**src/rtl/cpu_ctrl_fsm.sv**
```systemverilog
// Multi-cycle control sequencer for the 16-bit CPU: fetch handshake, two-word ops,
// multi-cycle MUL/DIV, separate write-back. Optional trap state via CU_ILLEGAL_TRAP_EN.
module cpu_ctrl_fsm #(
   parameter int OPCODE_W   = 4,
   parameter int ALU_MODE_W = 2,
   parameter int MULDIV_LAT = 4,
   parameter int CNT_W      = $clog2(MULDIV_LAT + 1)
) (
   input  logic                  clk,
   input  logic                  rst,
   input  logic                  en,
   input  logic                  imem_valid,
   input  logic [OPCODE_W-1:0]   opcode,
   output logic [ALU_MODE_W-1:0] alu_mode,
   output logic                  ins_load,
   output logic                  op1_load,
   output logic                  op2_load,
   output logic                  pc_load,
   output logic                  pc_inc,
   output logic                  reg_load,
   output logic                  busy,
   output logic                  trap
);

   typedef enum logic [2:0] {
      StReset, StFetch, StExtFetch, StExec, StWb, StTrap
   } state_e;

   localparam logic [CNT_W-1:0] CntLast = CNT_W'(MULDIV_LAT - 1);

   state_e              state_q;
   logic [OPCODE_W-1:0] op_q;
   logic [CNT_W-1:0]    cnt_q;
   logic [3:0]          op_lo;
   logic [1:0]          mode;

   function automatic logic is_illegal(input logic [OPCODE_W-1:0] op);
      return ((op >> 4) != '0) || (op[3:1] == 3'b111);
   endfunction

   function automatic logic is_ext(input logic [OPCODE_W-1:0] op);
      return !is_illegal(op) && (op[3:1] == 3'b110);
   endfunction

   assign op_lo = op_q[3:0];

   always_ff @(posedge clk) begin
      if (rst) begin
         state_q <= StReset;
         op_q    <= '0;
         cnt_q   <= '0;
      end else if (en) begin
         case (state_q)
            StReset: state_q <= StFetch;
            StFetch: begin
               if (imem_valid) begin
                  op_q <= opcode;
                  if (is_illegal(opcode)) begin
`ifdef CU_ILLEGAL_TRAP_EN
                     state_q <= StTrap;
`else
                     state_q <= StFetch;
`endif
                  end else if (is_ext(opcode)) begin
                     state_q <= StExtFetch;
                  end else begin
                     state_q <= StExec;
                  end
               end
            end
            StExtFetch: if (imem_valid) state_q <= StExec;
            StExec: begin
               // MUL (0001) and DIV (0011) hold EXEC for MULDIV_LAT cycles
               if ((op_lo[3:2] != 2'b00) || !op_lo[0] || (cnt_q == CntLast)) begin
                  cnt_q   <= '0;
                  state_q <= StWb;
               end else begin
                  cnt_q <= cnt_q + 1'b1;
               end
            end
            StWb: state_q <= StFetch;
`ifdef CU_ILLEGAL_TRAP_EN
            StTrap: state_q <= StTrap;
`endif
            default: state_q <= StReset;
         endcase
      end
   end

   always_comb begin
      mode = 2'b00;
      if (op_lo <= 4'd3)       mode = 2'b01;
      else if (op_lo <= 4'd10) mode = 2'b10;
   end

   always_comb begin
      alu_mode = '0;
      ins_load = 1'b0;
      op1_load = 1'b0;
      op2_load = 1'b0;
      pc_load  = 1'b0;
      pc_inc   = 1'b0;
      reg_load = 1'b0;
      busy     = (state_q != StReset);
`ifdef CU_ILLEGAL_TRAP_EN
      trap     = (state_q == StTrap);
`else
      trap     = 1'b0;
`endif
      case (state_q)
         StFetch: begin
            pc_load  = en;
            ins_load = en && imem_valid;
            pc_inc   = en && imem_valid;
         end
         StExtFetch: begin
            pc_load  = en;
            ins_load = en && imem_valid;
            pc_inc   = en && imem_valid;
            op1_load = en && imem_valid && (op_lo == 4'b1100);
         end
         StExec: begin
            alu_mode = ALU_MODE_W'(mode);
            // Operand strobes only on the first EXEC cycle
            op1_load = en && (cnt_q == '0) && ((op_lo <= 4'd7) || (op_lo == 4'd9) ||
                                                (op_lo == 4'd10));
            op2_load = en && (cnt_q == '0) && ((op_lo <= 4'd6) ||
                                                ((op_lo >= 4'd8) && (op_lo <= 4'd11)));
         end
         StWb: begin
            alu_mode = ALU_MODE_W'(mode);
            reg_load = en;
         end
         default: ;
      endcase
   end

endmodule

```
**config.mk**
```make
export PLATFORM = ihp-sg13g2
export DESIGN_NAME = cpu_ctrl_fsm
export DESIGN_NICKNAME = d
export VERILOG_FILES = /design/src/rtl/cpu_ctrl_fsm.sv
export SDC_FILE = /design/constraint.sdc
export NUM_CORES = 1
export LEC_CHECK = 0
export BUFFER_PORTS_ARGS = -buffer_cell sg13g2_buf_2
export CORE_AREA = 18 18 81 84
export DETAILED_ROUTE_END_ITERATION = 6
export DIE_AREA = 0 0 99 102
export RECOVER_POWER = 50
export REMOVE_ABC_BUFFERS = 1
export SLEW_MARGIN = 20
export SYNTH_ARGS = -nofsm -noshare
export SYNTH_HDL_FRONTEND = slang
export SYNTH_SLANG_ARGS = --single-unit
```
**constraint.sdc**
```tcl
create_clock -name clk -period 1.15 [get_ports clk]
set_clock_uncertainty 0.05 [all_clocks]
set_input_delay 0.115 -clock clk [delete_from_list [all_inputs] [get_ports clk]]
set_output_delay 0.115 -clock clk [all_outputs]
set_load 0.005 [all_outputs]
```
==> results of run 1 <==
[registers in the layout, indices dropped and copies added (netlist names)]
signal   count
cnt_q        3
op_lo        4
state_q      3
[power by group through the flow]
stage | combinational [mW] | clock (mW) | sequential (mW)
after floorplan | 0.0596 | 0 | 0.500
after detailed placement | 0.105 | 0 | 0.500
after CTS | 0.108 | 0.141 | 0.491
final | 0.117 | 0.131 | 0.495
after global routing | 0.130 | 0.151 | 0.495
after global placement | 0.105 | 0 | 0.500
[repair_timing]
item / in CTS / in global routing
endpoints found under the setup margin: 5 / 7
pin swaps: 2 / 4
setup buffers: 1 / 7
hold endpoints to repair: 0 / 0
resized for setup: 4 / 8
[worst max-delay path, stage by stage, from the launching register on]
cell      delay (ns)
dfrbpq_2        0.24
buf_8           0.09
nor2b_2         0.12
nand3_1         0.08
o21ai_1         0.11
buf_2           0.10
[stage by stage]
stage | util | hold slack (ns) | instance area [um2]
4_1_cts | 0.3851 | 0.04805 | 1544
5_1_grt | 0.4050 | 0.05692 | 1624
3_5_place_dp | 0.3719 | 0.2382 | 1491
3_3_place_gp | 0.3719 | 0.2301 | 1491
6_report | 0.4050 | 0.06068 | 1624
2_1_floorplan | - | 0.1177 | 1310
[cell usage after synthesis, drive strengths merged]
cell type	number
dfrbpq	10
nor2	10
nor2b	10
a21oi	9
inv	6
mux2	6
buf	5
o21ai	5
a221oi	3
and2	3
nand2b	3
nand3	3
nand3b	3
nor3	3
and3	2
nand2	2
nand4	2
nor4	2
or2	1
tiehi	1
tielo	1
xor2	1
[per-layer routing]
metal | up-vias | GRT usage | share of wire
Metal1 | 383 | - | -
Metal2 | 294 | 0.09732 | 0.56
Metal4 | 0 | 0 | 0.026
Metal3 | 18 | 0.05909 | 0.41
Metal5 | - | 0 | 0
[kinds of logic (layout without fill, tap and decap cells)]
family | count (synthesis) | count (layout) | share of synthesized area
DFF | 10 | 10 | 0.3729
other | 2 | 11 | 0.01105
and+or+nand+nor | 44 | 44 | 0.3149
muxes | 6 | 6 | 0.08287
AOI/OAI and AO/OA | 17 | 17 | 0.1298
xor gates and xnor gates | 1 | 1 | 0.01105
buffers and inverters | 11 | 38 | 0.07735
[cell type report]
type,count,area (um2)
Sequential cell,10,499.0
Timing Repair Buffer,29,257.6
Multi-Input combinational cell,68,727.6
Tie cell,11,79.83
Clock buffer,3,27.22
Inverter,6,32.66
Fill cell,266,2386
[worst max path at each step]
stage | to | slack, ns | depth (start not counted)
global placement | op_lo[2] | 0.10 | 4
finish | op1_load | 0.06 | 5
detailed placement | op1_load | 0.12 | 5
CTS | alu_mode[1] | 0.003 | 5
global route | op1_load | -0.01 | 5
floorplan | op_lo[3] | 0.18 | 4
==> summary.txt, run 1 <==
Clock tree
  – Worst-Skew Late Latency: 0.17 ns
  – CTS Buffer Depth: 2
  – Cts bufs inserted: 3
  – Worst-path clk slew: 0.06 ns
  – CTS H-tree lvls: 1
  – CTS tree: done
  – Clk sinks: 10
  – CTS root buf: buf_2
  – Hold Buf Count CTS: 0

Floorplan
  – Die ar.: 0.01010 mm2
  – Die Wd: 99 um
  – Core Footprint: 0.004010 mm2
  – I/O pin cnt: 18
  – Starting Density: 0.3276
  – Row count: 17
  – Die height: 102 um
  – Well Taps: 0

GRT
  – Initial antenna violation count: 0
  – Global-route wire length before repair: 4089 um
  – Vias in the first global route: 673
  – GRT overflow: 0
  – Largest net degree at the start of global routing: 8
  – Tot GR Track Use: 0.03817

STA
  – Setup-failing EPs final: 0
  – Slew Limit Headroom: 0.9114
  – Slack of the critical path: 0.06383 ns
  – Tmin final: 1.086 ns
  – Final hold vios: 0
  – Max Freq: 920.7 MHz
  – Max-fanout violation count: 0
  – Final period util: 0.9445
  – Worst-Margin Slew: 0.2221 ns
  – RSZ-0062 raised after global routing: true
  – Fin. max-slew vios: 0
  – Setup TNS: 0 ns

Pwr
  – Switch Pwr: 0.1478 mW
  – PD cells: 457.7 mW/mm2
  – Sw Share: 0.1989
  – Tot Pwr: 0.7432 mW
  – Pint: 0.5953 mW
  – Peak supply drop: 3.172 mV
  – Clock Power Share: 0.177
  – Combinational share of power: 0.158
  – Leakage Power: 152.7 nW
  – Reg power frac: 0.666

Yosys
  – Warnings from Yosys: 1
  – Synth cell types: 25
  – Syn avg cell area: 14.44 um2
  – Syn Inst Count: 91
  – Area share of the largest cell type after synthesis: 0.3729
  – Synthesized area: 0.001314 mm2
  – Top cells by area, synth: dfrbpq_1 37%, mux2_1 8.3%, nor2b_1 6.9%, a21oi_1 6.2%, nor2_1 5.0%
  – Synth Register Bits: 10
  – Yosys top cell by area: dfrbpq_1
  – Sequential area share after synthesis: 0.3729

Critical path
  – Critical Path RT: 0.99 ns
  – Reg2Reg Setup Slack: 0.12 ns
  – CP Class: flop to output port
  – Endpoint class of the critical path: output port
  – Arr. time, crit path: 0.92 ns
  – Crit start category: flop
  – R2r startpoint: state_q[1]
  – FF-to-FF path depth: 5
  – Worst-path maximum fanout: 6
  – Critical Path Start: state_q[1]
  – Reg-to-Reg End: cnt_q[0]

Place
  – Pre-CTS WS: 0.1160 ns
  – PortBufs: 16
  – Dpl hpwl: 2106 um
  – Inst Count DP: 116
  – GPL Wtd Cong: 0.4592

Route
  – Vias: 695
  – DR vias/cell: 5.472
  – DRC viols: 0
  – DR WL Metal4: 72 um
  – Metal2 wire length: 1535 um
  – Post-DR wirelength/cell: 21.39 um
  – Initial DRC count: 68
  – Drt pass-1 iters: 4
  – Metal3 WL post-DR: 1109 um
  – Detail Route Antenna Nets: 0
  – Post-Route WL: 2717 um

Worst hold path
  – Worst Hold End: cnt_q[1]
  – Worst Hold Class: primary input to flop
  – Hold Crit Depth: 2
  – Hold_sp: rst

Job
  – Total of max-cap violations: 0

Final layout
  – Antenna diodes: 0
  – Layout cell share with drive strength beyond 1: 0.2520
  – Layout Cells excl Fill: 127
  – Synth-to-Final Area Change: 23.62%
  – Commonest non-fill, non-tap cell in the layout: buf_2
  – Final #Nets: 137
  – Commonest non-fill, non-tap cells in the layout: 20 x buf_2, 11 x buf_1, 10 x tiehi

Run status
  – Status: finished, final reports clean
(Power assumes the default switching activity.)
==> run 2: changes to the inputs <==
--- a/config.mk
+++ b/config.mk
@@ -9,6 +9,7 @@
 export CORE_AREA = 18 18 81 84
 export DETAILED_ROUTE_END_ITERATION = 6
 export DIE_AREA = 0 0 99 102
+export HOLD_SLACK_MARGIN = 0.08
 export RECOVER_POWER = 50
 export REMOVE_ABC_BUFFERS = 1
 export SLEW_MARGIN = 20
==> summary.txt, run 2 (synthesized netlist as in run 1, its figures left out) <==
GRT
  – Initial antenna violation count: 0
  – Global-route Metal3 utilization: 0.05946
  – Tot GR Track Use: 0.03838
  – GRT Max-Usage Layer: Metal2
  – GRT overflow: 0
  – Global-route wire length before repair: 4104 um
  – GR Util Metal4: 0
  – Largest net degree at the start of global routing: 8
  – GR Util Metal2: 0.09779
  – Vias in the first global route: 678

Route
  – Post-Route WL: 2759 um
  – DRC viols: 0
  – Vias: 706
  – Post-DR wirelength/cell: 21.55 um
  – Detail Route Antenna Nets: 0
  – DR vias/cell: 5.516
  – Initial DRC count: 96
  – Drt pass-1 iters: 4

Run status
  – Status: finished, final reports clean

Critical path
  – Endpoint class of the critical path: output port
  – Critical Path RT: 0.99 ns
  – Worst-path maximum fanout: 6
  – Cell breakdown of the critical path: buf_8 > nor2b_2 > nand3_1 > o21ai_1 > buf_2
  – Reg2Reg Setup Slack: 0.12 ns
  – CP Class: flop to output port
  – CP peak stage delay: 0.24 ns
  – Slowest CP cell: dfrbpq_2
  – CP delay by family, top: flip-flops
  – CP bufs+invs: 2
  – Arr. time, crit path: 0.93 ns
  – FF-to-FF path depth: 5
  – R2r startpoint: state_q[1]
  – Reg-to-Reg End: cnt_q[0]
  – Crit start category: flop

Final layout
  – Fillcell total: 263
  – Commonest non-fill, non-tap cell in the layout: buf_2
  – Top flop regs: op_lo: 4 flops, cnt_q: 3 flops, state_q: 3 flops
  – Commonest non-fill, non-tap cells in the layout: 19 x buf_2, 12 x buf_1, 10 x tiehi
  – Largest reg by FF count: op_lo
  – Synth-to-Final Area Change: 24.72%
  – Max FFs per register: 4
  – Final #Nets: 138
  – Layout cell share with drive strength beyond 1: 0.2422
  – Antenna diodes: 0

Pwr
  – Pint: 0.5967 mW
  – PD cells: 454.9 mW/mm2
  – Combinational share of power: 0.160
  – Leakage Power: 152.6 nW
  – Sw Share: 0.1992
  – Tot Pwr: 0.7454 mW
  – Clock Power Share: 0.176
  – Reg power frac: 0.664
  – Switch Pwr: 0.1485 mW
  – Peak supply drop: 3.168 mV

Floorplan
  – Well Taps: 0
  – Die Wd: 99 um
  – Die height: 102 um
  – Core Footprint: 0.004010 mm2
  – Row count: 17
  – Die ar.: 0.01010 mm2
  – Starting Density: 0.3276
  – I/O pin cnt: 18

Clock tree
  – CTS H-tree lvls: 1
  – CTS tree: done
  – Worst-path clk slew: 0.06 ns
  – Clk sinks: 10
  – Worst-Skew Late Latency: 0.17 ns
  – CTS root buf: buf_2
  – CTS Buffer Depth: 2
  – Cts bufs inserted: 3

Place
  – GPL Wtd Cong: 0.4592
  – Dpl hpwl: 2106 um
  – Pre-CTS WS: 0.1160 ns
  – PortBufs: 16

STA
  – Slew Limit Headroom: 0.9112
  – Max Freq: 915.3 MHz
  – Worst-Margin Slew: 0.2228 ns
  – Max-fanout violation count: 0
  – Hold_ws: 0.1059 ns
  – Setup-failing EPs final: 0
  – Final hold vios: 0
  – Tmin final: 1.093 ns
  – Final period util: 0.9501
  – Fin. max-slew vios: 0
  – RSZ-0062 raised after global routing: true
  – Slack of the critical path: 0.05741 ns

Worst hold path
  – Hold Crit Depth: 3
  – Worst Hold End: state_q[0]
  – Hold_sp: en
  – Worst Hold Class: primary input to flop

Job
  – Total of max-cap violations: 0
run 2: cell types whose count changed in the layout (fill, tap and decap cells not counted), sizes merged:
cell         previous run  this run
dlygate4sd3             0         1
run 2: area by class of cell:
class / count / area (um2) / share of cell area
inverters: 6 / 32.66 / 0.01993
tie cells: 11 / 79.83 / 0.04873
clock buffers: 3 / 27.22 / 0.01661
flip-flops and latches: 10 / 499.0 / 0.3045
multi-input cells: 68 / 727.6 / 0.4441
repair buffers: 30 / 272.2 / 0.1661
run 2: metal layers:
metal   up-vias  share of wire  wire, um
Metal1      384              -         -
Metal2      303           0.56      1553
Metal3       19           0.41      1140
Metal4        0          0.024        65
Metal5        -              0         0
run 2: worst max-delay path by stage:
| stage | depth (start not counted) | slack [ns] | end | start |
|---|---|---|---|---|
| after floorplan | 4 | 0.18 | op_lo[3] | state_q[2] |
| after global placement | 4 | 0.10 | op_lo[2] | state_q[2] |
| after detailed placement | 5 | 0.12 | op1_load | state_q[1] |
| after CTS | 5 | 0.003 | alu_mode[1] | state_q[0] |
| after global routing | 5 | -0.01 | op1_load | state_q[1] |
| final | 5 | 0.06 | op1_load | state_q[1] |
run 2: what timing repair did:
action,4_1_cts,5_1_grt
gates resized for setup,4,8
endpoints found under the hold margin,3,0
pin swaps,2,4
hold buffers,1,0
setup buffers,1,7
setup endpoints to repair,5,7
run 2: worst min-delay path: cells and delay by family:
family                 cells  cell delay (ns)
AO/OA/AOI/OAI              2             0.11
buffers and inverters      1             0.07
run 2: power groups by stage:
stage	Clock (mW)	Sequential [mW]	Combinational, mW
5_1_grt	0.151	0.495	0.132
4_1_cts	0.141	0.491	0.110
3_3_place_gp	0	0.500	0.105
6_report	0.131	0.495	0.119
2_1_floorplan	0	0.500	0.0596
3_5_place_dp	0	0.500	0.105
run 2: per-stage QoR:
stage / std cells / util / TNS [ns] / cell area (um2)
2_1_floorplan: 95 / - / 0 / 1310
3_3_place_gp: 116 / 0.3719 / 0 / 1491
3_5_place_dp: 116 / 0.3719 / 0 / 1491
4_1_cts: 121 / 0.3891 / 0 / 1560
5_1_grt: 128 / 0.4086 / -0.04339 / 1638
6_report: 128 / 0.4086 / 0 / 1638
==> run 3: changes to the inputs <==
--- a/config.mk
+++ b/config.mk
@@ -6,6 +6,7 @@
 export NUM_CORES = 1
 export LEC_CHECK = 0
 export BUFFER_PORTS_ARGS = -buffer_cell sg13g2_buf_2
+export CAP_MARGIN = 20
 export CORE_AREA = 18 18 81 84
 export DETAILED_ROUTE_END_ITERATION = 6
 export DIE_AREA = 0 0 99 102
==> constraint.sdc (replaced) <==
create_clock -name clk -period 1.2 [get_ports clk]
set_clock_uncertainty 0.05 [all_clocks]
set_input_delay 0.12 -clock clk [delete_from_list [all_inputs] [get_ports clk]]
set_output_delay 0.12 -clock clk [all_outputs]
set_load 0.005 [all_outputs]
==> summary.txt, run 3 (synthesized netlist as in run 1, its figures left out) <==
Run status
  – Status: finished, final reports clean

Critical path
  – Reg-to-Reg End: state_q[1]
  – Critical Path RT: 1.03 ns
  – Endpoint class of the critical path: output port
  – Arr. time, crit path: 0.95 ns
  – R2r startpoint: cnt_q[0]
  – Crit start category: flop
  – Critical Path Start: state_q[2]
  – Reg2Reg Setup Slack: 0.11 ns
  – FF-to-FF path depth: 4
  – Worst-path maximum fanout: 7
  – CP Class: flop to output port

GRT
  – Initial antenna violation count: 0
  – Largest net degree at the start of global routing: 8
  – Global-route wire length before repair: 4298 um
  – Tot GR Track Use: 0.03880
  – Vias in the first global route: 692
  – GRT overflow: 0

Place
  – GPL Wtd Cong: 0.4589
  – PortBufs: 16
  – Dpl hpwl: 2148 um

Final layout
  – Top flop regs: op_lo: 4 flops, cnt_q: 3 flops, state_q: 3 flops
  – Layout cell share with drive strength beyond 1: 0.2250
  – Register area: 493.5 um2
  – Final core occ: 0.3887
  – Max FFs per register: 4
  – Antenna diodes: 0
  – Synth-to-Final Area Change: 18.65%
  – Commonest non-fill, non-tap cell in the layout: buf_2
  – Final #Nets: 130
  – Multi-input gate area: 725.8 um2
  – Commonest non-fill, non-tap cells in the layout: 20 x buf_2, 10 x tiehi, 9 x nor2_1, 9 x a21oi_1
  – Largest reg by FF count: op_lo
  – Fillcell total: 274

STA
  – Max Freq: 894.4 MHz
  – Final hold vios: 0
  – Worst-Margin Slew: 0.2250 ns
  – Tmin final: 1.118 ns
  – Max-fanout violation count: 0
  – Fin. max-slew vios: 0
  – Hold_ws: 0.1189 ns
  – Final period util: 0.9317
  – Slew Limit Headroom: 0.9103
  – Setup-failing EPs final: 0

Pwr
  – PD cells: 451.2 mW/mm2
  – Tot Pwr: 0.7033 mW
  – Leakage Power: 156.0 nW
  – Peak supply drop: 2.712 mV

Floorplan
  – Starting Density: 0.3276
  – Well Taps: 0
  – Die Wd: 99 um
  – Die ar.: 0.01010 mm2
  – I/O pin cnt: 18
  – Die height: 102 um
  – Core Footprint: 0.004010 mm2
  – Row count: 17

Worst hold path
  – Hold_sp: en
  – Worst Hold Class: primary input to flop
  – Hold Crit Depth: 3
  – Worst Hold End: state_q[0]

Job
  – Total of max-cap violations: 0

Route
  – Detail Route Antenna Nets: 0
  – DR vias/cell: 5.608
  – Vias: 673
  – Post-DR wirelength/cell: 22.17 um
  – DRC viols: 0
  – Metal3 WL post-DR: 1039 um
  – Initial DRC count: 36
  – Drt pass-1 iters: 4
  – Metal2 wire length: 1567 um
  – DR WL Metal4: 53 um
  – Post-Route WL: 2660 um

Clock tree
  – CTS root buf: buf_2
  – Clk sinks: 10
  – Worst-path clk slew: 0.06 ns
  – Cts bufs inserted: 3
  – CTS Buffer Depth: 2
  – Worst-Skew Late Latency: 0.16 ns
  – CTS H-tree lvls: 1
  – CTS tree: done
==> run 3: through the flow <==
stage	setup WS [ns]	instances	TNS, ns	cell area, um2
2_1_floorplan	0.2342	95	0	1310
3_5_place_dp	0.1264	115	0	1484
5_1_grt	-0.003502	120	-0.003502	1559
6_report	0.08191	120	0	1559
4_1_cts	0.008972	119	0	1530
3_3_place_gp	0.1521	115	0	1484
==> run 3: what timing repair did <==
action | in CTS | in global routing
pin swaps | 0 | 1
cloned | 0 | 0
gates resized for setup | 1 | 6
setup buffers | 0 | 1
setup endpoints to repair | 4 | 7
hold buffers | 1 | 0
endpoints found under the hold margin | 5 | 0
==> run 3: worst max-delay path by stage <==
stage	endpoint	slack (ns)	depth (start not counted)
finish	op1_load	0.08	5
global placement	state_q[1]	0.15	4
CTS	pc_load	0.009	5
global route	pc_load	-0.004	5
detailed placement	state_q[1]	0.13	4
floorplan	op_lo[3]	0.23	4
==> run 3: final cells by class <==
cell class | count | share of cell area
clock buffer | 3 | 0.01746
inverter | 6 | 0.02095
multi-input combinational | 68 | 0.4657
sequential | 10 | 0.3166
tie | 11 | 0.05122
timing repair buffer | 22 | 0.1281
==> run 3: critical path: stages (launching register included) <==
cell and delay, ns:
dfrbpq_1 0.23, nand3b_1 0.18, nor2_2 0.11, nand3_1 0.09, o21ai_1 0.06, buf_2 0.10
==> run 3: layer usage <==
layer,track usage,vias to the layer above,share of wire
Metal5,0,-,0
Metal2,0.1025,298,0.59
Metal3,0.05723,10,0.39
Metal4,0,0,0.020
Metal1,-,365,-
==> run 3: report_power, final <==
group / internal, mW / switching, mW
combinational: 0.0517 / 0.0550
sequential: 0.463 / 0.0102
clock: 0.0499 / 0.0734
